$ cat src/rtl/bmc_rail_seq_ctrl.sv
// bmc_rail_seq_ctrl: S5 sequencer for the BMC aux VR chain and BMC SRST#. It powers rails up in order and down in reverse.
// Latency: outputs decode from registered state. In RUN, SRST# follows iDediBusy_n one cycle late.
// Config: define BMC_SEQ_RETRY_EN to retry PWRUP timeouts up to MAX_RETRY times before FAULT.
module bmc_rail_seq_ctrl #(
  parameter int NUM_RAILS     = 3,
  parameter int PG_TIMEOUT_MS = 10,
  parameter int SRST_DLY_MS   = 2,
  parameter int OFF_DLY_MS    = 1
`ifdef BMC_SEQ_RETRY_EN
  ,
  parameter int MAX_RETRY     = 2
`endif
) (
  input  logic                 iClk,
  input  logic                 iRst_n,
  input  logic                 i1mSCE,
  input  logic                 iGoOutFltSt,
  input  logic                 iAuxPwrgd,
  input  logic                 iSlpSus_n,
  input  logic                 iCycleReq,
  input  logic [NUM_RAILS-1:0] ivPwrgd,
  input  logic                 iDediBusy_n,
  output logic [NUM_RAILS-1:0] ovRailEn,
  output logic                 oSrst_n,
  output logic                 oBmcPwrgd,
  output logic                 oBmcPwrFlt,
  output logic [NUM_RAILS-1:0] ovFltRail,
  output logic [2:0]           oState
);

  localparam int IDX_W = (NUM_RAILS > 1) ? $clog2(NUM_RAILS) : 1;
  localparam logic [IDX_W-1:0]     LAST_IDX = IDX_W'(NUM_RAILS - 1);
  localparam logic [NUM_RAILS-1:0] ONE      = NUM_RAILS'(1);
  localparam logic [NUM_RAILS-1:0] ALL_ON   = {NUM_RAILS{1'b1}};

  typedef enum logic [2:0] {
    ST_OFF    = 3'd0,
    ST_PWRUP  = 3'd1,
    ST_SETTLE = 3'd2,
    ST_RUN    = 3'd3,
    ST_SHDN   = 3'd4,
    ST_COOL   = 3'd5,
    ST_FAULT  = 3'd6
  } state_t;

  state_t               r_state, w_next;
  logic [IDX_W-1:0]     r_idx, w_idx_nxt;
  logic [7:0]           r_tmr;
  logic                 r_cyc, w_cyc_nxt;
  logic                 r_srst_n;
  logic [NUM_RAILS-1:0] r_flt_rail, w_flt_val;
  logic                 w_flt_set;
  logic [NUM_RAILS-1:0] w_idx_oh, w_low_mask, w_low_bad, w_all_bad;
  logic                 w_pg_tmo, w_srst_exp, w_off_exp, w_tmr_clr;
`ifdef BMC_SEQ_RETRY_EN
  logic [1:0]           r_retry, w_retry_nxt;
`endif

  // Isolates the lowest set bit, so the lowest failing rail wins.
  function automatic logic [NUM_RAILS-1:0] lowest(input logic [NUM_RAILS-1:0] v);
    return v & (~v + ONE);
  endfunction

  assign w_idx_oh   = ONE << r_idx;
  assign w_low_mask = w_idx_oh - ONE;
  assign w_low_bad  = ~ivPwrgd & w_low_mask;
  assign w_all_bad  = ~ivPwrgd;

  // An N-ms delay expires on the Nth tick after the timer clear.
  assign w_pg_tmo   = i1mSCE && (r_tmr == 8'(PG_TIMEOUT_MS - 1));
  assign w_srst_exp = i1mSCE && (r_tmr == 8'(SRST_DLY_MS - 1));
  assign w_off_exp  = i1mSCE && (r_tmr == 8'(OFF_DLY_MS - 1));
  assign w_tmr_clr  = (w_next != r_state) || (w_idx_nxt != r_idx);

  // Next-state logic. Priority is fault, then SLP_SUS#/cycle request, then normal progress.
  always_comb begin
    w_next    = r_state;
    w_idx_nxt = r_idx;
    w_cyc_nxt = r_cyc;
    w_flt_set = 1'b0;
    w_flt_val = '0;
`ifdef BMC_SEQ_RETRY_EN
    w_retry_nxt = r_retry;
`endif
    case (r_state)
      ST_OFF: begin
        if (iAuxPwrgd && iSlpSus_n) begin
          w_next    = ST_PWRUP;
          w_idx_nxt = '0;
        end
      end
      ST_PWRUP: begin
        if (!iAuxPwrgd) begin
          w_next    = ST_FAULT;
          w_flt_set = 1'b1;
        end else if (|w_low_bad) begin
          w_next    = ST_FAULT;
          w_flt_set = 1'b1;
          w_flt_val = lowest(w_low_bad);
        end else if (w_pg_tmo) begin
`ifdef BMC_SEQ_RETRY_EN
          if (r_retry < 2'(MAX_RETRY)) begin
            w_next      = ST_COOL;
            w_retry_nxt = r_retry + 2'd1;
          end else
`endif
          begin
            w_next    = ST_FAULT;
            w_flt_set = 1'b1;
            w_flt_val = w_idx_oh;
          end
        end else if (ivPwrgd[r_idx]) begin
          if (r_idx == LAST_IDX) w_next = ST_SETTLE;
          else w_idx_nxt = r_idx + IDX_W'(1);
        end
      end
      ST_SETTLE, ST_RUN: begin
        if (!iAuxPwrgd) begin
          w_next    = ST_FAULT;
          w_flt_set = 1'b1;
        end else if (|w_all_bad) begin
          w_next    = ST_FAULT;
          w_flt_set = 1'b1;
          w_flt_val = lowest(w_all_bad);
        end else if (!iSlpSus_n || iCycleReq) begin
          // Remember whether this is a power cycle, which must restart after COOL.
          w_next    = ST_SHDN;
          w_idx_nxt = LAST_IDX;
          w_cyc_nxt = iSlpSus_n;
        end else if ((r_state == ST_SETTLE) && w_srst_exp) begin
          w_next = ST_RUN;
        end
      end
      ST_SHDN: begin
        if (w_off_exp) begin
          if (r_idx == '0) w_next = r_cyc ? ST_COOL : ST_OFF;
          else w_idx_nxt = r_idx - IDX_W'(1);
        end
      end
      ST_COOL: begin
        if (w_off_exp) w_next = ST_OFF;
      end
      ST_FAULT: begin
        if (iGoOutFltSt) w_next = ST_OFF;
      end
      default: w_next = ST_OFF;
    endcase
`ifdef BMC_SEQ_RETRY_EN
    if ((w_next == ST_FAULT) || ((w_next == ST_RUN) && (r_state != ST_RUN)) ||
        ((r_state == ST_SHDN) && (w_next == ST_OFF)))
      w_retry_nxt = '0;
`endif
  end

  // State, rail index and shutdown-origin registers.
  always_ff @(posedge iClk) begin
    if (!iRst_n) begin
      r_state <= ST_OFF;
      r_idx   <= '0;
      r_cyc   <= 1'b0;
    end else begin
      r_state <= w_next;
      r_idx   <= w_idx_nxt;
      r_cyc   <= w_cyc_nxt;
    end
  end

  // ms timer. It clears on any state or rail change and saturates so it never wraps.
  always_ff @(posedge iClk) begin
    if (!iRst_n) r_tmr <= '0;
    else if (w_tmr_clr) r_tmr <= '0;
    else if (i1mSCE && (r_tmr != 8'hFF)) r_tmr <= r_tmr + 8'd1;
  end

  // SRST# is released only in RUN and is held low while Dediprog is active.
  always_ff @(posedge iClk) begin
    if (!iRst_n) r_srst_n <= 1'b0;
    else r_srst_n <= (w_next == ST_RUN) && iDediBusy_n;
  end

  // The failing-rail latch is set on FAULT entry and cleared when leaving FAULT.
  always_ff @(posedge iClk) begin
    if (!iRst_n) r_flt_rail <= '0;
    else if (w_flt_set) r_flt_rail <= w_flt_val;
    else if ((r_state == ST_FAULT) && (w_next == ST_OFF)) r_flt_rail <= '0;
  end

`ifdef BMC_SEQ_RETRY_EN
  // Retry counter for PWRUP timeouts.
  always_ff @(posedge iClk) begin
    if (!iRst_n) r_retry <= '0;
    else r_retry <= w_retry_nxt;
  end
`endif

  // Rail enables: during PWRUP/SHDN, rails 0..idx are on.
  always_comb begin
    ovRailEn = '0;
    case (r_state)
      ST_PWRUP, ST_SHDN:  ovRailEn = w_low_mask | w_idx_oh;
      ST_SETTLE, ST_RUN:  ovRailEn = ALL_ON;
      default:            ovRailEn = '0;
    endcase
  end

  assign oSrst_n    = r_srst_n;
  assign oBmcPwrgd  = (r_state == ST_RUN);
  assign oBmcPwrFlt = (r_state == ST_FAULT);
  assign ovFltRail  = r_flt_rail;
  assign oState     = r_state;

endmodule

$ cat config.mk
export PLATFORM = asap7
export DESIGN_NAME = bmc_rail_seq_ctrl
export DESIGN_NICKNAME = d
export VERILOG_FILES = /design/src/rtl/bmc_rail_seq_ctrl.sv
export SDC_FILE = /design/constraint.sdc
export NUM_CORES = 1
export LEC_CHECK = 0
export BUFFER_PORTS_ARGS = -buffer_cell BUFx2_ASAP7_75t_R
export CORE_MARGIN = 1
export CORE_UTILIZATION = 50
export CORNER = BC
export CTS_CLUSTER_DIAMETER = 10
export DETAILED_ROUTE_END_ITERATION = 8
export MAX_ROUTING_LAYER = M5
export PLACE_DENSITY = 0.73
export SYNTH_ARGS = -nofsm -noshare
export SYNTH_HDL_FRONTEND = slang
export SYNTH_SLANG_ARGS = --single-unit
$ cat constraint.sdc
# times in ps, capacitances in fF
create_clock -name iClk -period 250 [get_ports iClk]
set_clock_uncertainty 10 [all_clocks]
set_input_delay 25 -clock iClk [delete_from_list [all_inputs] [get_ports iClk]]
set_output_delay 25 -clock iClk [all_outputs]
set_load 1 [all_outputs]
Word-level counts from Yosys, hierarchy flattened
Index checks and enable logic that the tools add are counted.
- bits in registers: 18
- input port bits: 11
- output and inout port bits: 12
- logic and storage cells: 103
- add/sub/neg operators: 6
- $lt $le $gt $ge: 1
- equal/unequal tests: 13
- shift-type cells: 1
- multiplexer cells: 45
- bitwise gates (word level): 9
- reduce and logical (&&, ||, !) cells: 22
- operators by type and width (cell ; number):
    $mux W3 ; 22
    $mux W2 ; 11
    $pmux W3 S6 ; 1
    $pmux W3 S2 ; 2
    $and A3 B3 Y3 ; 3
    $eq A3 B2 Y1 const B ; 3
    $eq A3 B3 Y1 const B ; 3
    $not A3 Y3 ; 3
    $add A8 B1 Y8 const B ; 1
    $eq A8 B1 Y1 const B ; 1
    $eq A8 B4 Y1 const B ; 1
    $logic_and A1 B1 Y1 ; 8
    $logic_not A8 Y1 ; 1
    $ne A8 B8 Y1 const B ; 1
    $pmux W2 S4 ; 1
    $add A3 B1 Y3 const B ; 2
    $logic_not A3 Y1 ; 2
    $mux W1 ; 6
    $reduce_or A2 Y1 ; 3
    $reduce_or A3 Y1 ; 2
    $reduce_and A4 Y1 ; 1
    $eq A3 B1 Y1 const B ; 1
    $lt A2 B3 Y1 const B ; 1
    $ne A3 B3 Y1 ; 1
    14 further kinds ; 16

Logic depth before layout (Yosys ltp)
Gate-level depths: netlist of the first run.
- depth after elaboration: 12
- depth in mapped cells: 7

Worst setup path after synthesis of the first run
No wires, ideal clock.
- path type: register -> register
- start point: register r_tmr[4]
- end point: register r_tmr[4]
- library setup time: 14.8 ps
- arrival: 216.3 ps
- required time: 225.2 ps
- slack: 9.0 ps
- stages on the path, launching flop included: 7
- buffers on the path: 0
- period minus slack after synthesis: 241.0 ps
- cells stage by stage: DFFHQNx1 AND2x2 AND5x2 OA21x2 OR5x1 AOI221x1 AND5x1
- longest elaborated chain between the ends: 11
- RTL lines (element ; line ; text):
    from (decl) ; 48 ; logic [7:0] r_tmr;
    from (signal assigned) ; 172 ; else if (i1mSCE && (r_tmr != 8'hFF)) r_tmr <= r_tmr + 8'd1;
    $eq A8 B1 Y1 ; 71 ; assign w_srst_exp = i1mSCE && (r_tmr == 8'(SRST_DLY_MS - 1));
    $logic_and A1 B1 Y1 ; 71 ;
    $logic_and A1 B1 Y1 ; 130 ; end else if ((r_state == ST_SETTLE) && w_srst_exp) begin
    $mux W3 ; 130 ;
    $mux W3 ; 125 ; end else if (!iSlpSus_n || iCycleReq) begin
    $mux W3 ; 121 ; end else if (|w_all_bad) begin
    $mux W3 ; 118 ; if (!iAuxPwrgd) begin
    $pmux W3 S6 ; 85 ; case (r_state)
    $ne A3 B3 Y1 ; 73 ; assign w_tmr_clr = (w_next != r_state) || (w_idx_nxt != r_idx);
    $logic_or A1 B1 Y1 ; 73 ;
    $reduce_or A2 Y1 (no line) ; -- ;
Several ways; a longest one is shown, not always the timed one.
A chain may end at the register's enable or synchronous reset.

Final worst setup path of the first run
- start point: register r_idx[1]
- end point: register r_tmr[4]
- longest elaborated chain between the ends: 10
- RTL lines (element ; line ; text):
    from (decl) ; 47 ; logic [IDX_W-1:0] r_idx, w_idx_nxt;
    from (signal assigned) ; 163 ; r_idx <= w_idx_nxt;
    $shl A1 B2 Y3 (tied with other cells) ; 64 ; assign w_idx_oh = ONE << r_idx;
    $sub A3 B1 Y3 (tied with other cells) ; 65 ; assign w_low_mask = w_idx_oh - ONE;
    $and A3 B3 Y3 (tied with other cells) ; 66 ; assign w_low_bad = ~ivPwrgd & w_low_mask;
    $reduce_or A3 Y1 (tied with other cells) ; 96 ; end else if (|w_low_bad) begin
    $mux W3 / $mux W2 (equally long branches) ; 96 ;
    $mux W3 / $mux W2 (equally long branches) ; 93 ; if (!iAuxPwrgd) begin
    $pmux W3 S6 / $pmux W2 S4 (equally long branches) ; 85 ;
    $ne A3 B3 Y1 / $ne A2 B2 Y1 (equally long branches) ; 73 ;
    $logic_or A1 B1 Y1 * ; 73 ;
    $reduce_or A2 Y1 (no line) * ; -- ;
Every way passes the cells marked *; elsewhere a longest branch is shown, timed or not. The select of a mux whose other input is x is not followed.

==> impl_metrics.tcl, run 1 <==
set metrics [dict create \
    status "complete, no violations" \
    register_area_um2 5.25 \
    synth_ff_type "DFFHQNx1" \
    final_cells 270 \
    htree_num_levels 1 \
    cp-end-kind "register" \
    synth-seq-area-share_pct 24.6 \
    ys_warn_count 1 \
    grt_pass1_vias 1751 \
    yosys_register_bits 18 \
    areaGrowthSynthToFinish_pct 21.9 \
    synthCells 182 \
    grt_first_pass_wirelength_um 795 \
    dieArea_um2 72.8 \
    drcViolationCount 0 \
    grt_max_degree 11 \
    clk_pin_slew_ps 25 \
    synth-compound-area-share_pct 21.9 \
    drtAntennaViolNets 0 \
    cts_tree "done" \
    routed_via_density 7.17 \
    fmax_ghz 4.12 \
    cts_buffer_depth 2 \
    cp_max_fo 8 \
    ys_types 34 \
    worst_ir_drop_vdd_uv 4060 \
    power.density_nw_per_um2 10000 \
    worstPathRequired_ps 265 \
    worst_slew_pin_slew_ps 62.9 \
    first_iter_violations 46 \
    synth.avg_cell_area_um2 0.117 \
    cts_buffers 3 \
    antenna_cells 0 \
    start_kind "register" \
    maxCapViolations 0 \
    synth-xor-area-share_pct 3.01 \
    rows 23 \
    start_util_pct 53.0 \
    synth_fa_ha_area_share_pct 0 \
    setup_viol_count_final 0 \
    track_usage_pct 11.4 \
    post_synth_and_or_nand_nor_area_fraction_pct 42.9 \
    relSlewSlack_pct 80.3 \
    setup_slack_ps 7.55 \
    vias 1935 \
    portBuffers 22 \
    combPwrFrac_pct 31.7 \
    synth_comb_area_leader "simple AND/OR/NAND/NOR gates" \
    cts_setup_buffers 0 \
    first_pass_iters 3 \
    dpl.hpwl_um 405 \
    wl_per_cell_um 1.83 \
    tns_ps 0 \
    post-route-period-util_pct 97.0 \
    p_switching_mw 0.0869 \
    dp_cells 264 \
    nFillCells 227 \
    p_clk_share_pct 23.9 \
    arrival_ps 257 \
    period_needed_ps 242 \
    clkLatencyLatePin_ps 34 \
    die_x_um 8.53 \
    async_flop_share_pct 0 \
    finalNetCount 236 \
    seq_power_share_pct 44.4 \
    internal_power_mw 0.174 \
    syn_nets 193 \
    cts.repair.resized 0 \
    multi_input_area_um2 14.5 \
    hold_class "in -> reg" \
    io_pins 23 \
    drt_wl_total_um 494 \
    syn_area_um2 21.3 \
    crit_type "reg -> reg" \
    core_area_um2 40.2 \
    p_sw_share_pct 33.3 \
    hold_viol_final 0 \
    cts_sinks 18 \
    drv_slew 0 \
    grt-ovfl-total 0 \
    place_congestion 0.573 \
    cts_root_buf "BUFx2" \
    rsz0062_at_grt "no" \
    fp.dieH_um 8.53 \
    place_ws_ps 10.6 \
    drive_above_1_share_pct 40.6 \
    p_leak_nw 17.9 \
]
-- critical path, stage by stage (launching register included) --
cell and delay [ps]:
DFFHQNx1 59, INVx2 16, AO221x1 27, OA21x2 21
OR5x1 34, AOI221x1 30, AND5x1 35
-- synthesized netlist by cell type (2+ instances only) --
cell type,number,area (um2)
NAND3x1,2,0.321
AOI21x1,7,0.816
OAI21x1,6,0.700
AND3x1,11,0.962
AO21x1,4,0.350
AND4x2,10,1.17
INVx1,21,0.919
OA211x2,5,0.583
AND5x1,6,0.700
OA21x2,9,0.919
XNOR2x2,3,0.481
INVx4,2,0.175
OR3x1,11,0.962
DFFHQNx1,18,5.25
NOR2x1,8,0.700
BUFx3,4,0.350
AND2x2,5,0.437
NAND2x1,17,1.49
AND4x1,8,0.816
OA33x2,2,0.292
OR4x1,7,0.714
OR5x1,2,0.233
AO221x1,2,0.292
INVx2,2,0.117
-- flip-flops by register name (all words and copies together) (netlist names) --
register and count:
oSrst_n 1, oState 3, ovFltRail 3, r_cyc 1, r_idx 2, r_tmr 8
-- power by group through the flow --
| stage | combinational (mW) | sequential [mW] | clock, mW |
|---|---|---|---|
| after global placement | 0.0806 | 0.120 | 0 |
| after CTS | 0.0823 | 0.116 | 0.0642 |
| after floorplan | 0.0614 | 0.119 | 0 |
| after detailed placement | 0.0814 | 0.120 | 0 |
| final | 0.0829 | 0.116 | 0.0624 |
| after global routing | 0.0855 | 0.116 | 0.0669 |
-- layout make-up --
class | instances | share of cell area [%]
repair buffers | 43 | 13.1
clock buffers | 4 | 1.29
well taps | 46 | 5.16
inverters | 25 | 4.65
flip-flops and latches | 18 | 20.2
multi-input cells | 134 | 55.6
-- logic make-up after synthesis --
group / count (synthesis)
compound gates: 39
xor+xnor: 4
buf+inv: 30
flops: 18
simple gates: 91
-- worst paths after layout --
check | startpoint | endpoint | slack (ps) | cells after the start
setup / recovery | r_idx[1]$_SDFF_PN0_ | r_tmr[4]$_SDFFE_PP0P_ | 8 | 6
hold / removal | iDediBusy_n | oSrst_n$_SDFF_PN0_ | 3 | 3
setup reg to reg | r_idx[1]$_SDFF_PN0_ | r_tmr[4]$_SDFFE_PP0P_ | 8 | 6
hold reg to reg | ovFltRail[1]$_SDFFE_PN0P_ | ovFltRail[1]$_SDFFE_PN0P_ | 37 | 2
-- repair_timing --
| item | in CTS | in global routing |
|---|---|---|
| endpoints found under the setup margin | 0 | 0 |
| hold buffers | 2 | 0 |
| endpoints found under the hold margin | 3 | 0 |
-- stage by stage --
step	power (mW)	hold WS [ps]	instance area, um2	util (%)
floorplan	0.181	15.2	21.3	-
global placement	0.201	29.7	25.5	63.4
detailed placement	0.202	29.6	25.5	63.4
CTS	0.262	1.66	26.0	64.6
global route	0.268	2.35	26.0	64.6
finish	0.261	2.61	26.0	64.6
-- layer usage --
metal | global-route usage [%] | vias up | routed length [um]
M3 | 16.5 | 150 | 224
M7 | - | - | 0
M2 | 21.9 | 1005 | 198
M1 | - | 762 | -
M6 | - | 0 | 0
M5 | 1.92 | 0 | 14
M4 | 2.13 | 18 | 58
-- placed cells by master (no fill, tap or decap), types with 2 or more instances in the layout --
master,n
OAI21x1,6
OA21x2,9
INVx2,2
AND4x2,10
AO221x1,2
AND2x2,5
INVx4,2
DFFHQNx1,18
OR3x1,11
NAND2x1,17
BUFx2,27
OR4x1,7
AND5x1,6
NAND3x1,2
OA33x2,2
OA211x2,5
INVx1,21
AOI21x1,7
AND3x1,11
BUFx3,19
AND4x1,8
OR5x1,2
XNOR2x2,3
NOR2x1,8
AO21x1,4
Power figures use the tool's default switching activity.
==> inputs of run 2 (changes only) <==
--- a/config.mk
+++ b/config.mk
@@ -11,2 +11,3 @@
 export CORNER = BC
+export CTS_BUF_LIST = BUFx8_ASAP7_75t_R BUFx16f_ASAP7_75t_R
 export CTS_CLUSTER_DIAMETER = 10
==> constraint.sdc (replaced) <==
# times in ps, capacitances in fF
create_clock -name iClk -period 250 [get_ports iClk]
set_clock_uncertainty 10 [all_clocks]
set_input_delay 12.5 -clock iClk [delete_from_list [all_inputs] [get_ports iClk]]
set_output_delay 12.5 -clock iClk [all_outputs]
set_load 1 [all_outputs]
==> impl_metrics.tcl, run 2 (same netlist as run 1, synthesis figures left out) <==
set metrics [dict create \
    status "complete, no violations" \
    portBuffers 22 \
    fmax_ghz 4.18 \
    maxCapViolations 0 \
    dpl.hpwl_um 410 \
    timing.rr.start "r_idx[1]$_SDFF_PN0_" \
    hold_viol_final 0 \
    worst_ir_drop_vdd_uv 5080 \
    tns_ps 0 \
    setup_slack_ps 11.0 \
    clkLatencyLatePin_ps 34 \
    cp-end-kind "register" \
    internal_power_mw 0.222 \
    clk_pin_slew_ps 11 \
    endpoint "r_tmr[4]$_SDFFE_PP0P_" \
    grt-ovfl-total 0 \
    core_area_um2 40.2 \
    cts_buffers 3 \
    wl_m2_um 196 \
    rsz0062_at_grt "no" \
    routed_via_density 7.18 \
    io_pins 23 \
    cts_tree "done" \
    drt_wl_total_um 505 \
    first_pass_iters 2 \
    cts_sinks 18 \
    vias 1945 \
    cts_buffer_depth 2 \
    die_x_um 8.53 \
    mostFrequentLayoutCell "BUFx2" \
    power.density_nw_per_um2 11800 \
    p_clk_share_pct 35.7 \
    cts_root_buf "BUFx8" \
    grt_first_pass_wirelength_um 833 \
    r2r_end "r_tmr[4]$_SDFFE_PP0P_" \
    seq_power_share_pct 37.6 \
    p_switching_mw 0.0895 \
    regMostFlops "r_tmr" \
    drive_above_1_share_pct 40.9 \
    drcViolationCount 0 \
    route.m4.wl_um 60 \
    post-route-period-util_pct 95.6 \
    startpoint "r_idx[1]$_SDFF_PN0_" \
    worstPathRequired_ps 265 \
    crit_type "reg -> reg" \
    antenna_cells 0 \
    p_sw_share_pct 28.7 \
    arrival_ps 254 \
    fp.dieH_um 8.53 \
    areaGrowthSynthToFinish_pct 23.8 \
    place_ws_ps 9.48 \
    grt_pass1_vias 1774 \
    track_usage_pct 11.9 \
    cp_max_fo 8 \
    p_leak_nw 18.2 \
    drtAntennaViolNets 0 \
    period_needed_ps 239 \
    wl_per_cell_um 1.86 \
    worst_slew_pin_slew_ps 62.7 \
    dieArea_um2 72.8 \
    relSlewSlack_pct 80.4 \
    final_cell_mix "BUFx2 (26), INVx1 (21), DFFHQNx1 (18), BUFx3 (18), NAND2x1 (17)" \
    hold_depth 3 \
    place_congestion 0.568 \
    grt_max_degree 11 \
    finalNetCount 237 \
    htree_num_levels 1 \
    setup_viol_count_final 0 \
    start_util_pct 53.0 \
    largest_reg_flops 8 \
    wl_m3_um 229 \
    combPwrFrac_pct 26.7 \
    r2r_cells 6 \
    hold_class "in -> reg" \
    rows 23 \
    finalPower_mw 0.312 \
    first_iter_violations 28 \
    r2r_slack_ps 11 \
    fin_util_pct 65.7 \
    drv_slew 0 \
    start_kind "register" \
    nFillCells 223 \
]
-- run 2: changes by cell type in the layout (fill, tap and decap cells not counted) --
cell,delta
BUFx3,-1
BUFx4f,-1
BUFx8,+4
BUFx2,-1
-- run 2: power by group through the flow --
stage | combinational [mW] | sequential (mW) | clock (mW)
detailed placement | 0.0809 | 0.120 | 0
finish | 0.0833 | 0.117 | 0.111
CTS | 0.0826 | 0.117 | 0.111
global route | 0.0861 | 0.117 | 0.114
floorplan | 0.0614 | 0.119 | 0
global placement | 0.0803 | 0.120 | 0
-- run 2: metrics by stage --
step,instances,cell area (um2),hold slack [ps]
2_1_floorplan,182,21.3,2.73
3_3_place_gp,263,25.4,17.1
3_5_place_dp,263,25.4,17.4
4_1_cts,271,26.4,1.64
5_1_grt,271,26.4,2.45
6_report,271,26.4,2.67
-- run 2: repair_timing --
item | in CTS | in global routing
endpoints found under the hold margin | 5 | 0
setup buffers | 0 | 0
hold buffers | 4 | 0
resized for setup | 0 | 0
endpoints found under the setup margin | 0 | 0
-- run 2: worst min-delay path by stage --
stage / startpoint / end / slack [ps]
finish: iRst_n / oState[1]$_SDFF_PN0_ / 3
global route: iRst_n / ovFltRail[0]$_SDFFE_PN0P_ / 2
CTS: iRst_n / ovFltRail[0]$_SDFFE_PN0P_ / 2
detailed placement: iDediBusy_n / oSrst_n$_SDFF_PN0_ / 17
global placement: iDediBusy_n / oSrst_n$_SDFF_PN0_ / 17
floorplan: iRst_n / oState[1]$_SDFF_PN0_ / 3
-- run 2: cell type report --
class	count	area [um2]	share of cell area, %
clock buffer	4	0.700	2.65
inverter	25	1.21	4.58
multi-input combinational	134	14.5	54.7
sequential	18	5.25	19.9
tap	46	1.34	5.07
timing repair buffer	44	3.47	13.1
-- run 2: critical path, stage by stage, from the launching register on --
cell and delay [ps]:
DFFHQNx1 56, INVx2 16, AO221x1 28, OA21x2 21, OR5x1 33, AOI221x1 30, AND5x1 34
-- run 2: layer usage --
metal,share of wire (%),GRT usage (%),up-vias
M6,0,-,0
M1,-,-,764
M4,12,2.13,18
M5,3.8,2.17,0
M3,45,17.4,150
M7,0,-,-
M2,39,22.8,1013
==> inputs of run 3 (changes only) <==
MAX_ROUTING_LAYER = unset   (was M5)
==> impl_metrics.tcl, run 3 (same netlist as run 1, synthesis figures left out) <==
set metrics [dict create \
    status "complete, no violations" \
    portBuffers 22 \
    start_kind "register" \
    cts_buffer_depth 2 \
    hold_class "in -> reg" \
    worst_slew_pin_slew_ps 64.8 \
    worst_ir_drop_vdd_uv 4260 \
    nFillCells 215 \
    drv_slew 0 \
    crit_type "reg -> reg" \
    wl_m2_um 183 \
    fin_util_pct 65.3 \
    vias 1952 \
    io_pins 23 \
    cts_buffers 3 \
    drive_above_1_share_pct 40.4 \
    cts_tree "done" \
    place_congestion 0.524 \
    clk_pin_slew_ps 11 \
    max_stage_delay_ps 57 \
    finalPower_mw 0.310 \
    maxCapViolations 0 \
    setup_viol_count_final 0 \
    cts_sinks 18 \
    largest_reg_flops 8 \
    rsz0062_at_grt "no" \
    htree_num_levels 1 \
    post-route-period-util_pct 96.6 \
    clkLatencyLatePin_ps 34 \
    relSlewSlack_pct 79.8 \
    first_iter_violations 69 \
    dieArea_um2 72.8 \
    track_usage_pct 8.79 \
    grt_max_degree 11 \
    setup_slack_ps 8.41 \
    dpl.hpwl_um 387 \
    areaGrowthSynthToFinish_pct 23.0 \
    period_needed_ps 242 \
    crit_chain "NAND2x1, NOR2x1, OA21x2, OR5x1, AOI221x1, AND5x1" \
    antenna_cells 0 \
    drcViolationCount 0 \
    grt-ovfl-total 0 \
    path_delay_family "simple AND/OR/NAND/NOR gates" \
    grt_pass1_vias 1731 \
    crit_slowest_cell "DFFHQNx1" \
    route.m4.wl_um 60 \
    first_pass_iters 3 \
    core_area_um2 40.2 \
    wl_per_cell_um 1.80 \
    wl_m3_um 224 \
    grt_first_pass_wirelength_um 787 \
    cts_setup_buffers 0 \
    mostFrequentLayoutCell "BUFx2" \
    fmax_ghz 4.14 \
    finalNetCount 235 \
    fp.dieH_um 8.53 \
    tns_ps 0 \
    power.density_nw_per_um2 11800 \
    arrival_ps 257 \
    cp-end-kind "register" \
    drtAntennaViolNets 0 \
    regMostFlops "r_tmr" \
    worstPathRequired_ps 265 \
    place_ws_ps 8.30 \
    hold_viol_final 0 \
    rows 23 \
    final_cell_mix "BUFx2 (26), INVx1 (21), DFFHQNx1 (18)" \
    path_buf_inv 0 \
    p_leak_nw 18.0 \
    cts_root_buf "BUFx8" \
    drt_wl_total_um 483 \
    die_x_um 8.53 \
    routed_via_density 7.26 \
    cp_max_fo 8 \
    start_util_pct 53.0 \
]
run 3: final timing paths:
path	slack (ps)	endpoint	start	cells after the start
worst min register to register	36	ovFltRail[1]$_SDFFE_PN0P_	ovFltRail[1]$_SDFFE_PN0P_	2
worst max-delay path	8	r_tmr[4]$_SDFFE_PP0P_	oState[1]$_SDFF_PN0_	6
worst min-delay path	2	ovFltRail[0]$_SDFFE_PN0P_	iRst_n	3
worst max register to register	8	r_tmr[4]$_SDFFE_PP0P_	oState[1]$_SDFF_PN0_	6
run 3: where the power goes:
part	switching, mW	leakage, nW	internal, mW
clock network	0.0383	0.609	0.0722
registers	0.00326	2.96	0.114
logic	0.0470	14.5	0.0351
total	0.0885	18.0	0.221
run 3: layout make-up:
class                      count  area [um2]  area share, %
multi-input combinational    134        14.5           55.1
sequential                    18        5.25           20.0
timing repair buffer          42        3.30           12.5
tap                           46        1.34           5.11
inverter                      25        1.21           4.61
clock buffer                   4       0.700           2.67
run 3: routing by layer:
layer,global-route usage (%),vias up,part of all wire (%)
M6,0,0,0
M7,0,-,0
M4,2.30,16,12
M5,2.23,0,2.9
M3,16.8,164,46
M2,21.3,1012,38
M1,-,760,-
run 3: what timing repair did:
| action | CTS | global route |
|---|---|---|
| hold endpoints to repair | 5 | 0 |
| resized for setup | 0 | 0 |
| hold buffers | 4 | 0 |
run 3: worst register-to-register path, stage by stage, from the launching register on:
cell      delay (ps)
DFFHQNx1          57
NAND2x1           29
NOR2x1            19
OA21x2            19
OR5x1             33
AOI221x1          31
AND5x1            35
run 3: stage by stage:
stage / cells / area [um2] / hold slack (ps)
detailed placement: 261 / 25.3 / 17.6
global route: 269 / 26.3 / 1.95
global placement: 261 / 25.3 / 17.2
CTS: 269 / 26.3 / 0.520
floorplan: 182 / 21.3 / 2.73
finish: 269 / 26.3 / 2.25
